<file path="config.mk">
export PLATFORM = ihp-sg13g2
export DESIGN_NAME = shift_load_ctrl
export DESIGN_NICKNAME = d
export VERILOG_FILES = /design/src/rtl/shift_load_ctrl.sv
export SDC_FILE = /design/constraint.sdc
export NUM_CORES = 1
export LEC_CHECK = 0
export BUFFER_PORTS_ARGS = -buffer_cell sg13g2_buf_1
export CAP_MARGIN = 20
export CELL_PAD_IN_SITES_DETAIL_PLACEMENT = 2
export CELL_PAD_IN_SITES_GLOBAL_PLACEMENT = 2
export CORE_AREA = 24 24 127 130
export DETAILED_ROUTE_END_ITERATION = 8
export DIE_AREA = 0 0 151 154
export HOLD_SLACK_MARGIN = 0.02
export PLACE_DENSITY = 0.81
export SETUP_SLACK_MARGIN = 0.2
export SYNTH_ARGS = -nofsm -noshare
export SYNTH_HDL_FRONTEND = slang
export SYNTH_SLANG_ARGS = --single-unit
</file>
<file path="constraint.sdc">
create_clock -name clk -period 1.19 [get_ports clk]
set_clock_uncertainty 0.15 [all_clocks]
set_input_delay 0.1785 -clock clk [delete_from_list [all_inputs] [get_ports clk]]
set_output_delay 0.1785 -clock clk [all_outputs]
set_load 0.02 [all_outputs]
</file>
<file path="src/rtl/shift_load_ctrl.sv">
// Sequencer that serialises a parallel word into an external N-bit shift
// register, then offers the assembled register contents over valid/ready.
module shift_load_ctrl #(
  parameter int N   = 8,
  parameter int DIV = 1,
  parameter int CW  = 16
) (
  input  logic          clk,
  input  logic          rst,
  input  logic          in_valid,
  output logic          in_ready,
  input  logic [N-1:0]  in_data,
  input  logic          in_dir,
  input  logic          abort,
  output logic          sr_shift_en,
  output logic          sr_dir,
  output logic          sr_d_in,
  input  logic [N-1:0]  sr_q,
  output logic          out_valid,
  input  logic          out_ready,
  output logic [N-1:0]  out_data,
  output logic          busy,
  output logic [CW-1:0] words_done
);

  localparam int BIT_W = $clog2(N);
  localparam int DIV_W = (DIV > 1) ? $clog2(DIV) : 1;

  localparam logic [1:0] S_IDLE  = 2'd0;
  localparam logic [1:0] S_SHIFT = 2'd1;
  localparam logic [1:0] S_HOLD  = 2'd2;

  localparam logic [BIT_W-1:0] BIT_LAST = BIT_W'(N - 1);
  localparam logic [DIV_W-1:0] DIV_LAST = DIV_W'(DIV - 1);

  logic [1:0]       state_q, state_d;
  logic [N-1:0]     word_q, word_d;
  logic             dir_q, dir_d;
  logic [BIT_W-1:0] bit_q, bit_d;
  logic [DIV_W-1:0] div_q, div_d;
  logic [CW-1:0]    cnt_q, cnt_d;
  logic [BIT_W-1:0] feed_idx;

  always_comb begin
    state_d = state_q;
    word_d  = word_q;
    dir_d   = dir_q;
    bit_d   = bit_q;
    div_d   = div_q;
    cnt_d   = cnt_q;
    case (state_q)
      S_IDLE: begin
        if (in_valid && !abort) begin
          word_d  = in_data;
          dir_d   = in_dir;
          bit_d   = '0;
          div_d   = '0;
          state_d = S_SHIFT;
        end
      end
      S_SHIFT: begin
        if (abort) begin
          state_d = S_IDLE;
        end else if (div_q == DIV_LAST) begin
          // End of a bit period: advance to the next bit or finish the word.
          div_d = '0;
          if (bit_q == BIT_LAST) begin
            state_d = S_HOLD;
          end else begin
            bit_d = bit_q + 1'b1;
          end
        end else begin
          div_d = div_q + 1'b1;
        end
      end
      S_HOLD: begin
        if (abort) begin
          state_d = S_IDLE;
        end else if (out_ready) begin
          cnt_d   = cnt_q + 1'b1;
          state_d = S_IDLE;
        end
      end
      default: state_d = S_IDLE;
    endcase
  end

  always_ff @(posedge clk) begin
    if (rst) begin
      state_q <= S_IDLE;
      word_q  <= '0;
      dir_q   <= 1'b0;
      bit_q   <= '0;
      div_q   <= '0;
      cnt_q   <= '0;
    end else begin
      state_q <= state_d;
      word_q  <= word_d;
      dir_q   <= dir_d;
      bit_q   <= bit_d;
      div_q   <= div_d;
      cnt_q   <= cnt_d;
    end
  end

  // Left shifts take the MSB first, right shifts the LSB first, so the word
  // lands unreversed in the register either way.
  always_comb begin
    feed_idx = dir_q ? bit_q : (BIT_LAST - bit_q);
  end

  assign in_ready    = (state_q == S_IDLE) && !abort;
  assign busy        = (state_q != S_IDLE);
  assign sr_shift_en = (state_q == S_SHIFT) && (div_q == '0);
  assign sr_dir      = dir_q;
  assign sr_d_in     = (state_q == S_SHIFT) && word_q[feed_idx];
  assign out_valid   = (state_q == S_HOLD);
  assign out_data    = out_valid ? sr_q : '0;
  assign words_done  = cnt_q;

endmodule
</file>
<file path="ihp-sg13g2_excerpts/config.mk">
# From ihp-sg13g2/config.mk (excerpt)
# A value set with ?= is a default, which the design's own settings replace.
export DONT_USE_CELLS += \
sg13g2_lgcp_1 \
sg13g2_sighold \
sg13g2_slgcp_1 \
sg13g2_dfrbp_2
export CORE_MARGIN ?= 17.5
export PLACE_DENSITY ?= 0.65
export MIN_ROUTING_LAYER    ?= Metal2
export MAX_ROUTING_LAYER    ?= Metal5
</file>
<file path="ihp-sg13g2_excerpts/tech.lef">
# From ihp-sg13g2/lef/sg13g2_tech.lef (excerpt)
LAYER Metal2
  TYPE ROUTING ;
  DIRECTION VERTICAL ;
  PITCH 0.48 ;
  WIDTH 0.20 ;
END Metal2
LAYER Metal3
  TYPE ROUTING ;
  DIRECTION HORIZONTAL ;
  PITCH 0.42 ;
  WIDTH 0.20 ;
END Metal3
LAYER Metal4
  TYPE ROUTING ;
  DIRECTION VERTICAL ;
  PITCH 0.48 ;
  WIDTH 0.20 ;
END Metal4
LAYER Metal5
  TYPE ROUTING ;
  DIRECTION HORIZONTAL ;
  PITCH 0.42 ;
  WIDTH 0.20 ;
END Metal5
# From ihp-sg13g2/lef/sg13g2_stdcell.lef (excerpt)
SITE CoreSite
  CLASS CORE ;
  SIZE 0.48 BY 3.78 ;
END CoreSite
</file>
<file path="ihp-sg13g2_excerpts/setRC.tcl">
# From ihp-sg13g2/setRC.tcl (excerpt)
# kohm/um and pF/um, for estimates until the routed wires are extracted.
set_layer_rc -layer Metal2 -resistance 2.53519E-03 -capacitance 1.69121E-04
set_layer_rc -layer Metal3 -resistance 1.54329E-03 -capacitance 1.82832E-04
set_layer_rc -layer Metal4 -resistance 6.31424E-04 -capacitance 1.66454E-04
set_layer_rc -layer Metal5 -resistance 6.84051E-04 -capacitance 8.57431E-05
set_wire_rc -signal -resistance 2.07259E-03 -capacitance 1.73072E-04
set_wire_rc -clock -resistance 2.48603E-03 -capacitance 1.44812E-04
</file>
<file path="ihp-sg13g2_excerpts/cells.lib">
/* An excerpt, not the whole library; the values are those that the flow read. It holds, for a
   selection of cell families, the type with the most instances after synthesis (run 1). Some cells
   of the worst setup path after layout (run 1) are included. Some of that path's arcs have their
   delay table, in full. Further tables are examples, with their first few index points only. Other
   cells, attributes and tables are omitted. */
/* ihp-sg13g2/lib/sg13g2_stdcell_typ_1p20V_25C.lib */
library (sg13g2_stdcell_typ_1p20V_25C) {
  delay_model : table_lookup;
  capacitive_load_unit (1,pf);
  leakage_power_unit : "1pW";
  time_unit : "1ns";
  voltage_unit : "1V";
  nom_temperature : 25;
  nom_voltage : 1.2;
  operating_conditions (sg13g2_stdcell_typ_1p20V_25C) {
    process : 1;
    temperature : 25;
    voltage : 1.2;
  }
  power_lut_template (POWER_7x7ds1) {
    variable_1 : input_transition_time;
    variable_2 : total_output_net_capacitance;
  }
  lu_table_template (TIMING_DELAY_7x7ds1) {
    variable_1 : input_net_transition;
    variable_2 : total_output_net_capacitance;
  }
  power_lut_template (passive_POWER_7x1ds1) {
    variable_1 : input_transition_time;
  }
  cell (sg13g2_a21oi_1) {
    area : 9.072;
    cell_leakage_power : 114.477;
    pin (Y) {
      direction : "output";
      function : "!((A1*A2)+B1)";
    }
    pin (A1) {
      direction : "input";
      capacitance : 0.00301392;
    }
    pin (A2) {
      direction : "input";
      capacitance : 0.00304949;
    }
    pin (B1) {
      direction : "input";
      capacitance : 0.00287829;
    }
  }
  cell (sg13g2_buf_2) {
    area : 9.072;
    pin (X) {
      direction : "output";
      function : "A";
      timing () {
        related_pin : "A";
        timing_sense : positive_unate;
        timing_type : combinational;
        cell_rise (TIMING_DELAY_7x7ds1) {
          index_1 ("0.0186, 0.0966, 0.174, 0.3294, 0.6408, 1.263, 2.5074");
          index_2 ("0.001, 0.0468, 0.078, 0.1296, 0.216, 0.36, 0.6");
          values ( \
            "0.0560683, 0.126202, 0.169967, 0.241918, 0.362315, 0.562233, 0.895548", \
            "0.0935084, 0.164723, 0.20844, 0.280341, 0.400506, 0.601202, 0.934418", \
            "0.117733, 0.190429, 0.234213, 0.306203, 0.42641, 0.626761, 0.960431", \
            "0.152792, 0.229717, 0.272788, 0.344359, 0.46425, 0.664215, 0.997503", \
            "0.200937, 0.287749, 0.330368, 0.401223, 0.520785, 0.719891, 1.05289", \
            "0.26609, 0.368462, 0.411913, 0.48229, 0.601108, 0.800279, 1.13212", \
            "0.354724, 0.48041, 0.528316, 0.600564, 0.719995, 0.917843, 1.24889" \
          );
        }
      }
    }
    pin (A) {
      direction : "input";
      capacitance : 0.00261926;
    }
  }
  cell (sg13g2_dfrbpq_1) {
    area : 48.9888;
    cell_leakage_power : 510.516;
    pin (Q) {
      direction : "output";
      function : "IQ";
    }
    pin (CLK) {
      direction : "input";
      capacitance : 0.00276968;
      internal_power () {
        rise_power (passive_POWER_7x1ds1) {
          index_1 ("0.0186, 0.0966, 0.174");
          values ( \
            "0.0110468, 0.0106605, 0.0106869" \
          );
        }
      }
    }
    pin (D) {
      direction : "input";
      capacitance : 0.00141962;
    }
    pin (RESET_B) {
      direction : "input";
      capacitance : 0.00508666;
    }
    ff (IQ,IQN) {
      clear : "RESET_B'";
      clocked_on : "CLK";
      next_state : "D";
    }
  }
  cell (sg13g2_mux2_1) {
    area : 18.144;
    pin (X) {
      direction : "output";
      function : "(!S*A0)+(S*A1)";
      timing () {
        related_pin : "A0";
        timing_sense : positive_unate;
        timing_type : combinational;
        cell_rise (TIMING_DELAY_7x7ds1) {
          index_1 ("0.0186, 0.0966, 0.174, 0.3294, 0.6408, 1.263, 2.5074");
          index_2 ("0.001, 0.0234, 0.039, 0.0648, 0.108, 0.18, 0.3");
          values ( \
            "0.0777625, 0.147273, 0.190965, 0.26268, 0.382368, 0.581847, 0.913768", \
            "0.112718, 0.182556, 0.226343, 0.298075, 0.417865, 0.617136, 0.948978", \
            "0.136505, 0.207222, 0.25115, 0.32316, 0.442973, 0.642231, 0.974335", \
            "0.170835, 0.242963, 0.286643, 0.35909, 0.479003, 0.678387, 1.01013", \
            "0.218396, 0.296652, 0.339802, 0.411553, 0.53116, 0.730301, 1.06282", \
            "0.278558, 0.370748, 0.41202, 0.483438, 0.602774, 0.802315, 1.13396", \
            "0.350312, 0.463567, 0.511556, 0.583101, 0.703297, 0.902573, 1.23461" \
          );
        }
      }
    }
    pin (A0) {
      direction : "input";
      capacitance : 0.00278055;
    }
    pin (A1) {
      direction : "input";
      capacitance : 0.00288461;
    }
    pin (S) {
      direction : "input";
      capacitance : 0.00505031;
    }
  }
  cell (sg13g2_nand2_1) {
    area : 7.2576;
    cell_leakage_power : 81.2456;
    pin (Y) {
      direction : "output";
      function : "!(A*B)";
      internal_power () {
        related_pin : "B";
        rise_power (POWER_7x7ds1) {
          index_1 ("0.0186, 0.0966, 0.174");
          index_2 ("0.001, 0.0234, 0.039");
          values ( \
            "0.00191815, 0.00206323, 0.00203896", \
            "0.00176814, 0.00192937, 0.00193448", \
            "0.00188254, 0.00186873, 0.00190522" \
          );
        }
      }
    }
    pin (A) {
      direction : "input";
      capacitance : 0.00288593;
    }
    pin (B) {
      direction : "input";
      capacitance : 0.00297812;
    }
  }
  cell (sg13g2_nor2_1) {
    area : 7.2576;
    cell_leakage_power : 82.9235;
    pin (Y) {
      direction : "output";
      function : "!(A+B)";
    }
    pin (A) {
      direction : "input";
      capacitance : 0.00304068;
    }
    pin (B) {
      direction : "input";
      capacitance : 0.00291906;
    }
  }
  cell (sg13g2_nor2b_2) {
    area : 12.7008;
    pin (Y) {
      direction : "output";
      function : "!(A+!B_N)";
      timing () {
        related_pin : "B_N";
        timing_sense : positive_unate;
        timing_type : combinational;
        cell_rise (TIMING_DELAY_7x7ds1) {
          index_1 ("0.0186, 0.0966, 0.174, 0.3294, 0.6408, 1.263, 2.5074");
          index_2 ("0.001, 0.0468, 0.078, 0.1296, 0.216, 0.36, 0.6");
          values ( \
            "0.0785573, 0.213982, 0.30378, 0.452294, 0.700361, 1.11411, 1.80351", \
            "0.116584, 0.252127, 0.34221, 0.490906, 0.739416, 1.15316, 1.84362", \
            "0.14183, 0.278166, 0.368214, 0.51686, 0.765546, 1.17908, 1.86885", \
            "0.178896, 0.316831, 0.406917, 0.555457, 0.803968, 1.21797, 1.90772", \
            "0.230183, 0.372619, 0.462722, 0.611102, 0.859727, 1.27363, 1.96328", \
            "0.299348, 0.451771, 0.541562, 0.690273, 0.938432, 1.35275, 2.04218", \
            "0.39223, 0.563752, 0.653312, 0.801278, 1.05065, 1.46385, 2.15312" \
          );
        }
      }
    }
    pin (A) {
      direction : "input";
      capacitance : 0.00567165;
    }
    pin (B_N) {
      direction : "input";
      capacitance : 0.00268047;
    }
  }
}
</file>
* Use of the excerpt's cells after synthesis (run 1) *
instances and area
  library cell      count  total area (sq um)
  dfrbpq_1          30     1469.7
  nand2_1           27     196.0
  nor2_1            23     166.9
  a21oi_1           16     145.2
  mux2_1            4      72.6
  buf_2             2      18.1
  nor2b_2           1      12.7
  other types (22)  88     985.0
  all cells         191    3066.1

* Slew, load and delay along the final worst setup path (run 1) *
Loads are pin plus wire capacitance. Wire resistance can move a delay away from a plain table lookup.

launch
  kind = reg2out
  clock arrival at the launching flip-flop = 0.2247 ns

arcs
  library cell  timing arc  transitions   wire delay to the input (ns)  input slew (ns)  load (pF)  arc delay (ns)
  dfrbpq_2      CLK to Q    rise to rise  0.0000                        0.0406           0.0303     0.2238
  nor2b_2       B_N to Y    rise to rise  0.0002                        0.0724           0.0200     0.1609
  buf_1         A to X      rise to rise  0.0001                        0.1009           0.0057     0.0981
  mux2_1        A0 to X     rise to rise  0.0001                        0.0352           0.0042     0.0952
  a22oi_1       B1 to Y     rise to fall  0.0000                        0.0376           0.0058     0.0663
  a221oi_1      A1 to Y     fall to rise  0.0001                        0.0635           0.0047     0.1568
  buf_2         A to X      rise to rise  0.0000                        0.1275           0.0258     0.1418

end of the path
  arrival = 1.1687 ns
  data required time = 0.8615 ns
  setup slack = -0.3072 ns

==> results of run 1 <==
-- metal layers --
| metal | up-vias | GRT usage, % | routed length (um) |
|---|---|---|---|
| Metal1 | 927 | - | - |
| Metal2 | 761 | 14.3 | 5310 |
| Metal3 | 20 | 7.67 | 3560 |
| Metal4 | 0 | 0 | 130 |
| Metal5 | - | 0 | 0 |
-- worst min-delay path by stage --
stage	slack (ps)	end	cells past startpoint
3_3_place_gp	140	word_q[5]	2
3_5_place_dp	150	word_q[5]	2
4_1_cts	20	words_done[3]	2
5_1_grt	30	words_done[2]	2
2_1_floorplan	90	state_q[1]	1
6_report	20	words_done[3]	2
-- power groups by stage --
stage | clock, uW | combinational, uW | sequential [uW]
after floorplan | 0 | 62.8 | 1410
after global placement | 0 | 101 | 1410
after detailed placement | 0 | 105 | 1410
after CTS | 616 | 157 | 1390
after global routing | 671 | 188 | 1400
final | 596 | 170 | 1400
-- cells by family after synthesis --
family                    after synthesis  synth area share [%]
DFF                                    30                  47.9
other                                   1                 0.237
buffers and inverters                  16                  3.79
AOI/OAI and AO/OA                      25                  7.98
muxes                                   4                  2.37
xor gates and xnor gates               16                  7.57
and+or+nand+nor                        99                  30.1
-- area by class of cell --
| cell class | instances | area [um2] |
|---|---|---|
| Multi-Input combinational cell | 144 | 1680 |
| Fill cell | 681 | 5510 |
| Clock inverter | 2 | 10.9 |
| Tie cell | 30 | 218 |
| Timing Repair Buffer | 111 | 1360 |
| Sequential cell | 30 | 1500 |
| Clock buffer | 12 | 152 |
| Inverter | 6 | 45.4 |
-- metrics by stage --
stage                     instance area (um2)  hold WS [ps]  total power [uW]
after floorplan                          3380          87.2              1470
after global placement                   3920           142              1510
after detailed placement                 3920           150              1510
after CTS                                4830          21.8              2170
after global routing                     4970          26.4              2250
final                                    4970          20.2              2160
-- worst register-to-register path, stage delays in order, from the launching register on --
cell and delay [ps]:
dfrbpq_2 200, nor2b_2 120, buf_2 110, buf_2 80, buf_1 60, buf_2 80
nand3_1 110, xnor2_1 90, nor2b_1 110
-- sequential cells by signal, summed over array words and instances (netlist names) --
| register | count |
|---|---|
| words_done | 16 |
| word_q | 8 |
| sr_dir | 1 |
| state_q | 2 |
| bit_q | 3 |
-- cells in the final DEF (no fill, tap or decap), types with 2 or more instances in the layout --
master	n
buf_1	61
o21ai_1	2
nor2b_2	4
buf_2	13
nor2_2	3
nand3_1	5
xor2_1	4
nand3b_1	2
dfrbpq_2	16
a21oi_1	4
and2_2	2
mux2_1	4
a22oi_1	5
nor3_2	6
inv_1	7
and3_1	2
tiehi	30
buf_8	25
nand2_1	7
dlygate4sd3_1	10
nor2b_1	4
nor4_2	6
buf_4	14
a21oi_2	12
dfrbpq_1	14
nand4_1	5
nor2_1	20
xnor2_1	12
nand2_2	20
and2_1	8
-- timing repair --
| item | in CTS | in global routing |
|---|---|---|
| gates cloned | 0 | 0 |
| gates resized for setup | 88 | 20 |
| setup endpoints to repair | 46 | 46 |
| endpoints found under the hold margin | 10 | 0 |
| pin swaps | 32 | 7 |
| setup buffers | 11 | 5 |
| hold buffers | 10 | 0 |
==> results_dict.tcl, run 1 <==
set metrics [dict create \
    antenna_found_initial 0 \
    firstDrtPassIters 4 \
    status "complete, but fails checks" \
    synth_top_cells_by_area "dfrbpq_1, nand2_1, xnor2_1" \
    hp-class "input pin to flop" \
    final_cell_count_no_fill 335 \
    detail_route.wirelength_um 9000 \
    die_area_um2 23300 \
    fin_nets 354 \
    yosysMostFrequentCell "dfrbpq_1" \
    critPathBufInv 2 \
    tns_ps -1130 \
    height_of_the_die_um 154 \
    timing.critical_path.from_type "flop" \
    net-switching-power_uw 387 \
    ys_warn_count 1 \
    worstSetupPathDepth 6 \
    worstReg2RegStart "state_q[1]" \
    routed_wire_length_per_instance_um 26.9 \
    synth_top_area_share_pct 47.9 \
    seq_cells_post_synth 30 \
    post_synth_inst_count 191 \
    clockPowerShare_pct 27.5 \
    min_period_ps 1500 \
    fin_crit_sh_pct 126 \
    worst-r2r-cell-count 8 \
    peak_ir_drop_on_the_vdd_network_uv 2910 \
    fmaxAchievable_mhz 668 \
    cp-endpoint "sr_d_in" \
    avgViaCountPerCell 5.10 \
    drc 0 \
    wire_length_of_the_first_global_routing_pass_um 13400 \
    power_density_nw_per_um2 435 \
    required_ps 860 \
    final_max_slew_viols 0 \
    boundaryPins 52 \
    placeableCoreArea_um2 10500 \
    cp_data_arrival_time_ps 1170 \
    cts_num_sinks 30 \
    headroom_to_the_max_slew_limit_pct 90.6 \
    cp_slowest_cell "dfrbpq_2" \
    final_layout_size_suffix_gt1_share_pct 37.0 \
    netlist-cell-type-count 29 \
    element_type_at_the_critical_path_end "output port" \
    floorplan.initialDensity_pct 29.2 \
    max_fanout_violation_count 0 \
    first_global_vias 1881 \
    setup-violations-final 24 \
    insertion_delay_ps 230 \
    cts-root-to-sink-buffers 2 \
    worst_slew_pin_slew_ps 235 \
    timing.setup.critical_path_class "flop to output port" \
    seq_area_frac_synth_pct 47.9 \
    cts-buffers-inserted 9 \
    dp.cells 295 \
    rsz_0062_raised_after_global_routing "true" \
    p_comb_share_pct 7.9 \
    netSwitchingFraction_pct 17.9 \
    hold_violations 0 \
    crit_path_cell_trace "nor2b_2 -> buf_1 -> mux2_1 -> a22oi_1 -> a221oi_1 -> buf_2" \
    intPower_uw 1780 \
    antenna_cells_inserted 0 \
    p_leak_uw 0.372 \
    netlist_area_um2 3070 \
    yosys-top-cells-count "dfrbpq_1, nand2_1, nor2_1, a21oi_1, xnor2_1" \
    startpoint "bit_q[1]" \
    synth-main-ff-cell "dfrbpq_1" \
    path_clk_slew_ps 40 \
    ant_nets 0 \
    r2r_end "words_done[0]" \
    cts_root_buf "buf_4" \
    placement_rows 27 \
    clock_tree.htree_level_count 3 \
    violations "setup timing" \
    yosys.area.top_type "dfrbpq_1" \
    n_tap_cell 0 \
    cp_slowest_stage_delay_ps 220 \
    tritoncts "done" \
    detailroute.via_count 1708 \
    drt_first_iter_violations 74 \
    post_syn_area_per_cell_um2 16.1 \
    share_seq_of_total_power_pct 64.6 \
    post-route-worst-setup-slack_ps -307 \
    setup.reg_to_reg.worst_slack_ps -60 \
    hold_start "rst" \
    gr-total-overflow 0 \
    finalWeightedCongestion 0.523 \
    max_cap_viol_count 0 \
    area_delta_synth_final_pct 62.1 \
    die_width_um 151 \
    dp.final_hpwl_um 6280 \
    largest_net_degree_at_the_start_of_global_routing 9 \
    critical_path.max_fanout 6 \
    final_core_util_pct 47.4 \
    grt_use_total_pct 5.33 \
    dp_slack_ps -71.6 \
    path_delay_family "buffers and inverters" \
    portBuffers 51 \
]
No activity file was read; power rests on OpenSTA's default activity.
==> run 2, diff against run 1 <==
--- a/config.mk
+++ b/config.mk
@@ -9,9 +9,9 @@
 export CAP_MARGIN = 20
 export CELL_PAD_IN_SITES_DETAIL_PLACEMENT = 2
 export CELL_PAD_IN_SITES_GLOBAL_PLACEMENT = 2
-export CORE_AREA = 24 24 127 130
+export CORE_AREA = 18 18 121 124
 export DETAILED_ROUTE_END_ITERATION = 8
-export DIE_AREA = 0 0 151 154
+export DIE_AREA = 0 0 139 142
 export HOLD_SLACK_MARGIN = 0.02
 export PLACE_DENSITY = 0.81
 export SETUP_SLACK_MARGIN = 0.2
==> results_dict.tcl, run 2 (synthesis gave the netlist of run 1 again) <==
set metrics [dict create \
    ant_nets 0 \
    antenna_found_initial 0 \
    portBuffers 51 \
    placement_rows 27 \
    max_reg_flops 16 \
    hp-class "input pin to flop" \
    cts_num_sinks 30 \
    critPathBufInv 1 \
    cts-buffers-inserted 9 \
    peak_ir_drop_on_the_vdd_network_uv 4480 \
    final_layout_size_suffix_gt1_share_pct 38.6 \
    layout.cells.most_common "buf_1" \
    share_seq_of_total_power_pct 63.8 \
    setup-violations-final 26 \
    critical_path.max_fanout 6 \
    gr-total-overflow 0 \
    grt_use_total_pct 6.48 \
    post-route-worst-setup-slack_ps -288 \
    timing.setup.critical_path_class "flop to output port" \
    p_comb_share_pct 8.6 \
    crit_path_cell_trace "and2_1 -> nor2b_2 -> a21o_1 -> a22oi_1 -> a221oi_1 -> buf_2" \
    die_width_um 139 \
    power_density_nw_per_um2 419 \
    p_leak_uw 0.364 \
    path_delay_family "compound AO/OA/AOI/OAI gates" \
    final_cell_count_no_fill 350 \
    fmaxAchievable_mhz 676 \
    insertion_delay_ps 230 \
    most-common-layout-cells "buf_1, tiehi, buf_8" \
    max_cap_viol_count 0 \
    final_max_slew_viols 0 \
    area_delta_synth_final_pct 70.4 \
    clock_tree.htree_level_count 3 \
    fin_nets 368 \
    violations "setup timing" \
    timing.critical_path.from_type "flop" \
    fin_crit_sh_pct 124 \
    cp_slowest_stage_delay_ps 220 \
    cts-root-to-sink-buffers 2 \
    firstDrtPassIters 4 \
    drt_first_iter_violations 88 \
    finalWeightedCongestion 0.507 \
    cp_slowest_cell "dfrbpq_2" \
    rsz_0062_raised_after_global_routing "true" \
    avgViaCountPerCell 5.12 \
    min_period_ps 1480 \
    path_clk_slew_ps 40 \
    net-switching-power_uw 393 \
    antenna_cells_inserted 0 \
    cp_data_arrival_time_ps 1150 \
    element_type_at_the_critical_path_end "output port" \
    final_core_util_pct 49.8 \
    wire_length_of_the_first_global_routing_pass_um 13800 \
    floorplan.initialDensity_pct 29.2 \
    boundaryPins 52 \
    required_ps 860 \
    hold_violations 0 \
    max_fanout_violation_count 0 \
    status "complete, but fails checks" \
    tritoncts "done" \
    drc 0 \
    die_area_um2 19700 \
    placeableCoreArea_um2 10500 \
    worst_slew_pin_slew_ps 255 \
    largest_net_degree_at_the_start_of_global_routing 9 \
    n_tap_cell 0 \
    detail_route.wirelength_um 9220 \
    clockPowerShare_pct 27.6 \
    detailroute.via_count 1792 \
    intPower_uw 1800 \
    netSwitchingFraction_pct 17.9 \
    dp.final_hpwl_um 5730 \
    first_global_vias 1973 \
    cts_root_buf "buf_4" \
    routed_wire_length_per_instance_um 26.3 \
    dp.cells 291 \
    headroom_to_the_max_slew_limit_pct 89.8 \
    height_of_the_die_um 142 \
]
==> run 2: routing by layer <==
metal / wire (um) / track usage (%) / share of wire [%]
Metal2: 5750 / 19.0 / 62
Metal3: 3450 / 8.34 / 37
Metal4: 26 / 0.0971 / 0.28
Metal5: 0 / 0 / 0
==> run 2: what timing repair did <==
item                                    4_1_cts  5_1_grt
pin swaps                                    38       17
hold buffers                                 10        0
endpoints found under the setup margin       45       45
gates resized for setup                      92       32
setup buffers                                21       13
hold endpoints to repair                     10        0
==> run 2: area by class of cell <==
cell class	instances	area, um2
Clock buffer	13	160
Clock inverter	2	10.9
Fill cell	675	5260
Inverter	6	45.4
Multi-Input combinational cell	144	1680
Sequential cell	30	1500
Tie cell	30	218
Timing Repair Buffer	125	1610
==> run 2: path summary, 6_finish.rpt <==
check                           cells after the start       start  slack, ps            end
worst max-delay path                                6    bit_q[0]       -290        sr_d_in
worst min-delay path                                2         rst         40  words_done[3]
worst max register to register                     10  state_q[1]       -160       bit_q[1]
worst min register to register                      2   word_q[5]        170      word_q[5]
==> run 2: through the flow <==
step                      total power [uW]  hold slack (ps)  setup TNS, ps  cell area [um2]  setup WS, ps
final                                 2190             36.1          -2130             5230          -288
after global placement                1510              145          -99.3             3890         -33.4
after floorplan                       1470             87.2          -12.3             3380         -12.3
after global routing                  2270             51.7          -4630             5230          -374
after detailed placement              1510              155           -312             3890         -77.9
after CTS                             2180             38.7           -999             4900          -266
==> run 2: power by group through the flow <==
stage / sequential [uW] / clock, uW / combinational [uW]
after floorplan: 1410 / 0 / 62.8
after global placement: 1410 / 0 / 101
after detailed placement: 1410 / 0 / 104
after CTS: 1390 / 616 / 165
after global routing: 1400 / 666 / 206
final: 1400 / 605 / 188
==> run 3, diff against run 2 <==
--- a/config.mk
+++ b/config.mk
@@ -15,6 +15,7 @@
 export HOLD_SLACK_MARGIN = 0.02
 export PLACE_DENSITY = 0.81
 export SETUP_SLACK_MARGIN = 0.2
+export SKIP_LAST_GASP = 1
 export SYNTH_ARGS = -nofsm -noshare
 export SYNTH_HDL_FRONTEND = slang
 export SYNTH_SLANG_ARGS = --single-unit
==> results_dict.tcl, run 3 (synthesis gave the netlist of run 1 again) <==
set metrics [dict create \
    status "complete, but fails checks" \
    violations "setup timing" \
    ant_nets 0 \
    worstReg2RegStart "state_q[1]" \
    power_density_nw_per_um2 420 \
    detailroute.wirelength.metal3_um 3580 \
    metal4RoutedLength_um 118 \
    placement_rows 27 \
    max_cap_viol_count 0 \
    fill_cells 677 \
    avgViaCountPerCell 5.16 \
    fin_nets 371 \
    largest_net_degree_at_the_start_of_global_routing 9 \
    wire_length_of_the_first_global_routing_pass_um 14000 \
    area_delta_synth_final_pct 71.7 \
    antenna_cells_inserted 0 \
    final_cell_area_um2 5270 \
    post-route-worst-setup-slack_ps -317 \
    cp-endpoint "sr_d_in" \
    dp_slack_ps -77.9 \
    cts-buffers-inserted 9 \
    tritoncts "done" \
    fin_crit_sh_pct 127 \
    rsz_0062_raised_after_global_routing "true" \
    max_reg_flops 16 \
    required_ps 860 \
    wirelength_metal2_um 6110 \
    design_power_total_uw 2210 \
    peak_ir_drop_on_the_vdd_network_uv 5410 \
    timing.setup.critical_path_class "flop to output port" \
    placeableCoreArea_um2 10500 \
    die_area_um2 19700 \
    setup-violations-final 39 \
    critical_path.max_fanout 5 \
    p_leak_uw 0.362 \
    height_of_the_die_um 142 \
    drc 0 \
    timing.critical_path.from_type "flop" \
    worst-r2r-cell-count 11 \
    detail_route.wirelength_um 9810 \
    tns_ps -4060 \
    antenna_found_initial 0 \
    drt_first_iter_violations 77 \
    cts_num_sinks 30 \
    cp_data_arrival_time_ps 1180 \
    startpoint "bit_q[1]" \
    n_tap_cell 0 \
    hold_start "rst" \
    place_area_um2 3890 \
    final_layout_size_suffix_gt1_share_pct 39.4 \
    detailroute.via_count 1821 \
    element_type_at_the_critical_path_end "output port" \
    die_width_um 139 \
    portBuffers 51 \
    cts-root-to-sink-buffers 2 \
    insertion_delay_ps 230 \
    cts_root_buf "buf_4" \
    routed_wire_length_per_instance_um 27.8 \
    hold_violations 0 \
    min_period_ps 1510 \
    r2r_end "bit_q[1]" \
    headroom_to_the_max_slew_limit_pct 90.0 \
    hp-class "input pin to flop" \
    final_max_slew_viols 0 \
    hold-worst-slack_ps 31.7 \
    most-common-layout-cells "buf_1, tiehi, buf_8" \
    finalWeightedCongestion 0.507 \
    layout.cells.most_common "buf_1" \
    grt_use_total_pct 6.56 \
    first_global_vias 1980 \
    worst_slew_pin_slew_ps 250 \
    dp.final_hpwl_um 5730 \
    fmaxAchievable_mhz 664 \
    max_fanout_violation_count 0 \
    floorplan.initialDensity_pct 29.2 \
    firstDrtPassIters 4 \
    setup.reg_to_reg.worst_slack_ps -200 \
    clock_tree.htree_level_count 3 \
    gr-total-overflow 0 \
    path_clk_slew_ps 50 \
    boundaryPins 52 \
]
run 3: cell count changes in the layout (fill, tap and decap cells not counted), sizes merged:
cell and change:
buf +3
run 3: metrics by stage:
step | instances | utilization, %
2_1_floorplan | 220 | -
3_3_place_gp | 291 | 37.1
3_5_place_dp | 291 | 37.1
4_1_cts | 337 | 46.7
5_1_grt | 353 | 50.2
6_report | 353 | 50.2
run 3: how the worst min path moves through the flow:
stage / end / slack (ps) / depth (start not counted)
after floorplan: state_q[1] / 90 / 1
after global placement: word_q[5] / 140 / 2
after detailed placement: word_q[5] / 160 / 2
after CTS: words_done[3] / 40 / 2
after global routing: words_done[3] / 50 / 2
final: words_done[3] / 30 / 2
run 3: area by class of cell:
class	instances	area, um2	share of cell area [%]
Clock buffer	13	160	3.03
Clock inverter	2	10.9	0.207
Inverter	6	45.4	0.861
Multi-Input combinational cell	144	1700	32.2
Sequential cell	30	1500	28.5
Tie cell	30	218	4.14
Timing Repair Buffer	128	1640	31.1
run 3: layer usage:
metal	GRT usage (%)	part of all wire [%]
Metal5	0	0
Metal4	0	1.2
Metal3	8.48	36
Metal2	19.3	62
run 3: what timing repair did:
item                       CTS  global route
cloned                       0             0
hold endpoints to repair    10             0
hold buffers                10             0
setup endpoints to repair   45            45
resized for setup           91            41
pin swaps                   34            25
setup buffers               21            16
run 3: power by group:
| group | switching [uW] | total [uW] | internal [uW] |
|---|---|---|---|
| registers | 11.6 | 1400 | 1380 |
| logic | 101 | 199 | 98.1 |
| clock network | 296 | 616 | 319 |
run 3: worst max-delay path, cell delays in order, from the launching register on:
cell and delay (ps):
dfrbpq_2 230, and2_2 130, nor2b_2 130, a21o_1 90, a22oi_1 60, a221oi_1 160
buf_2 140
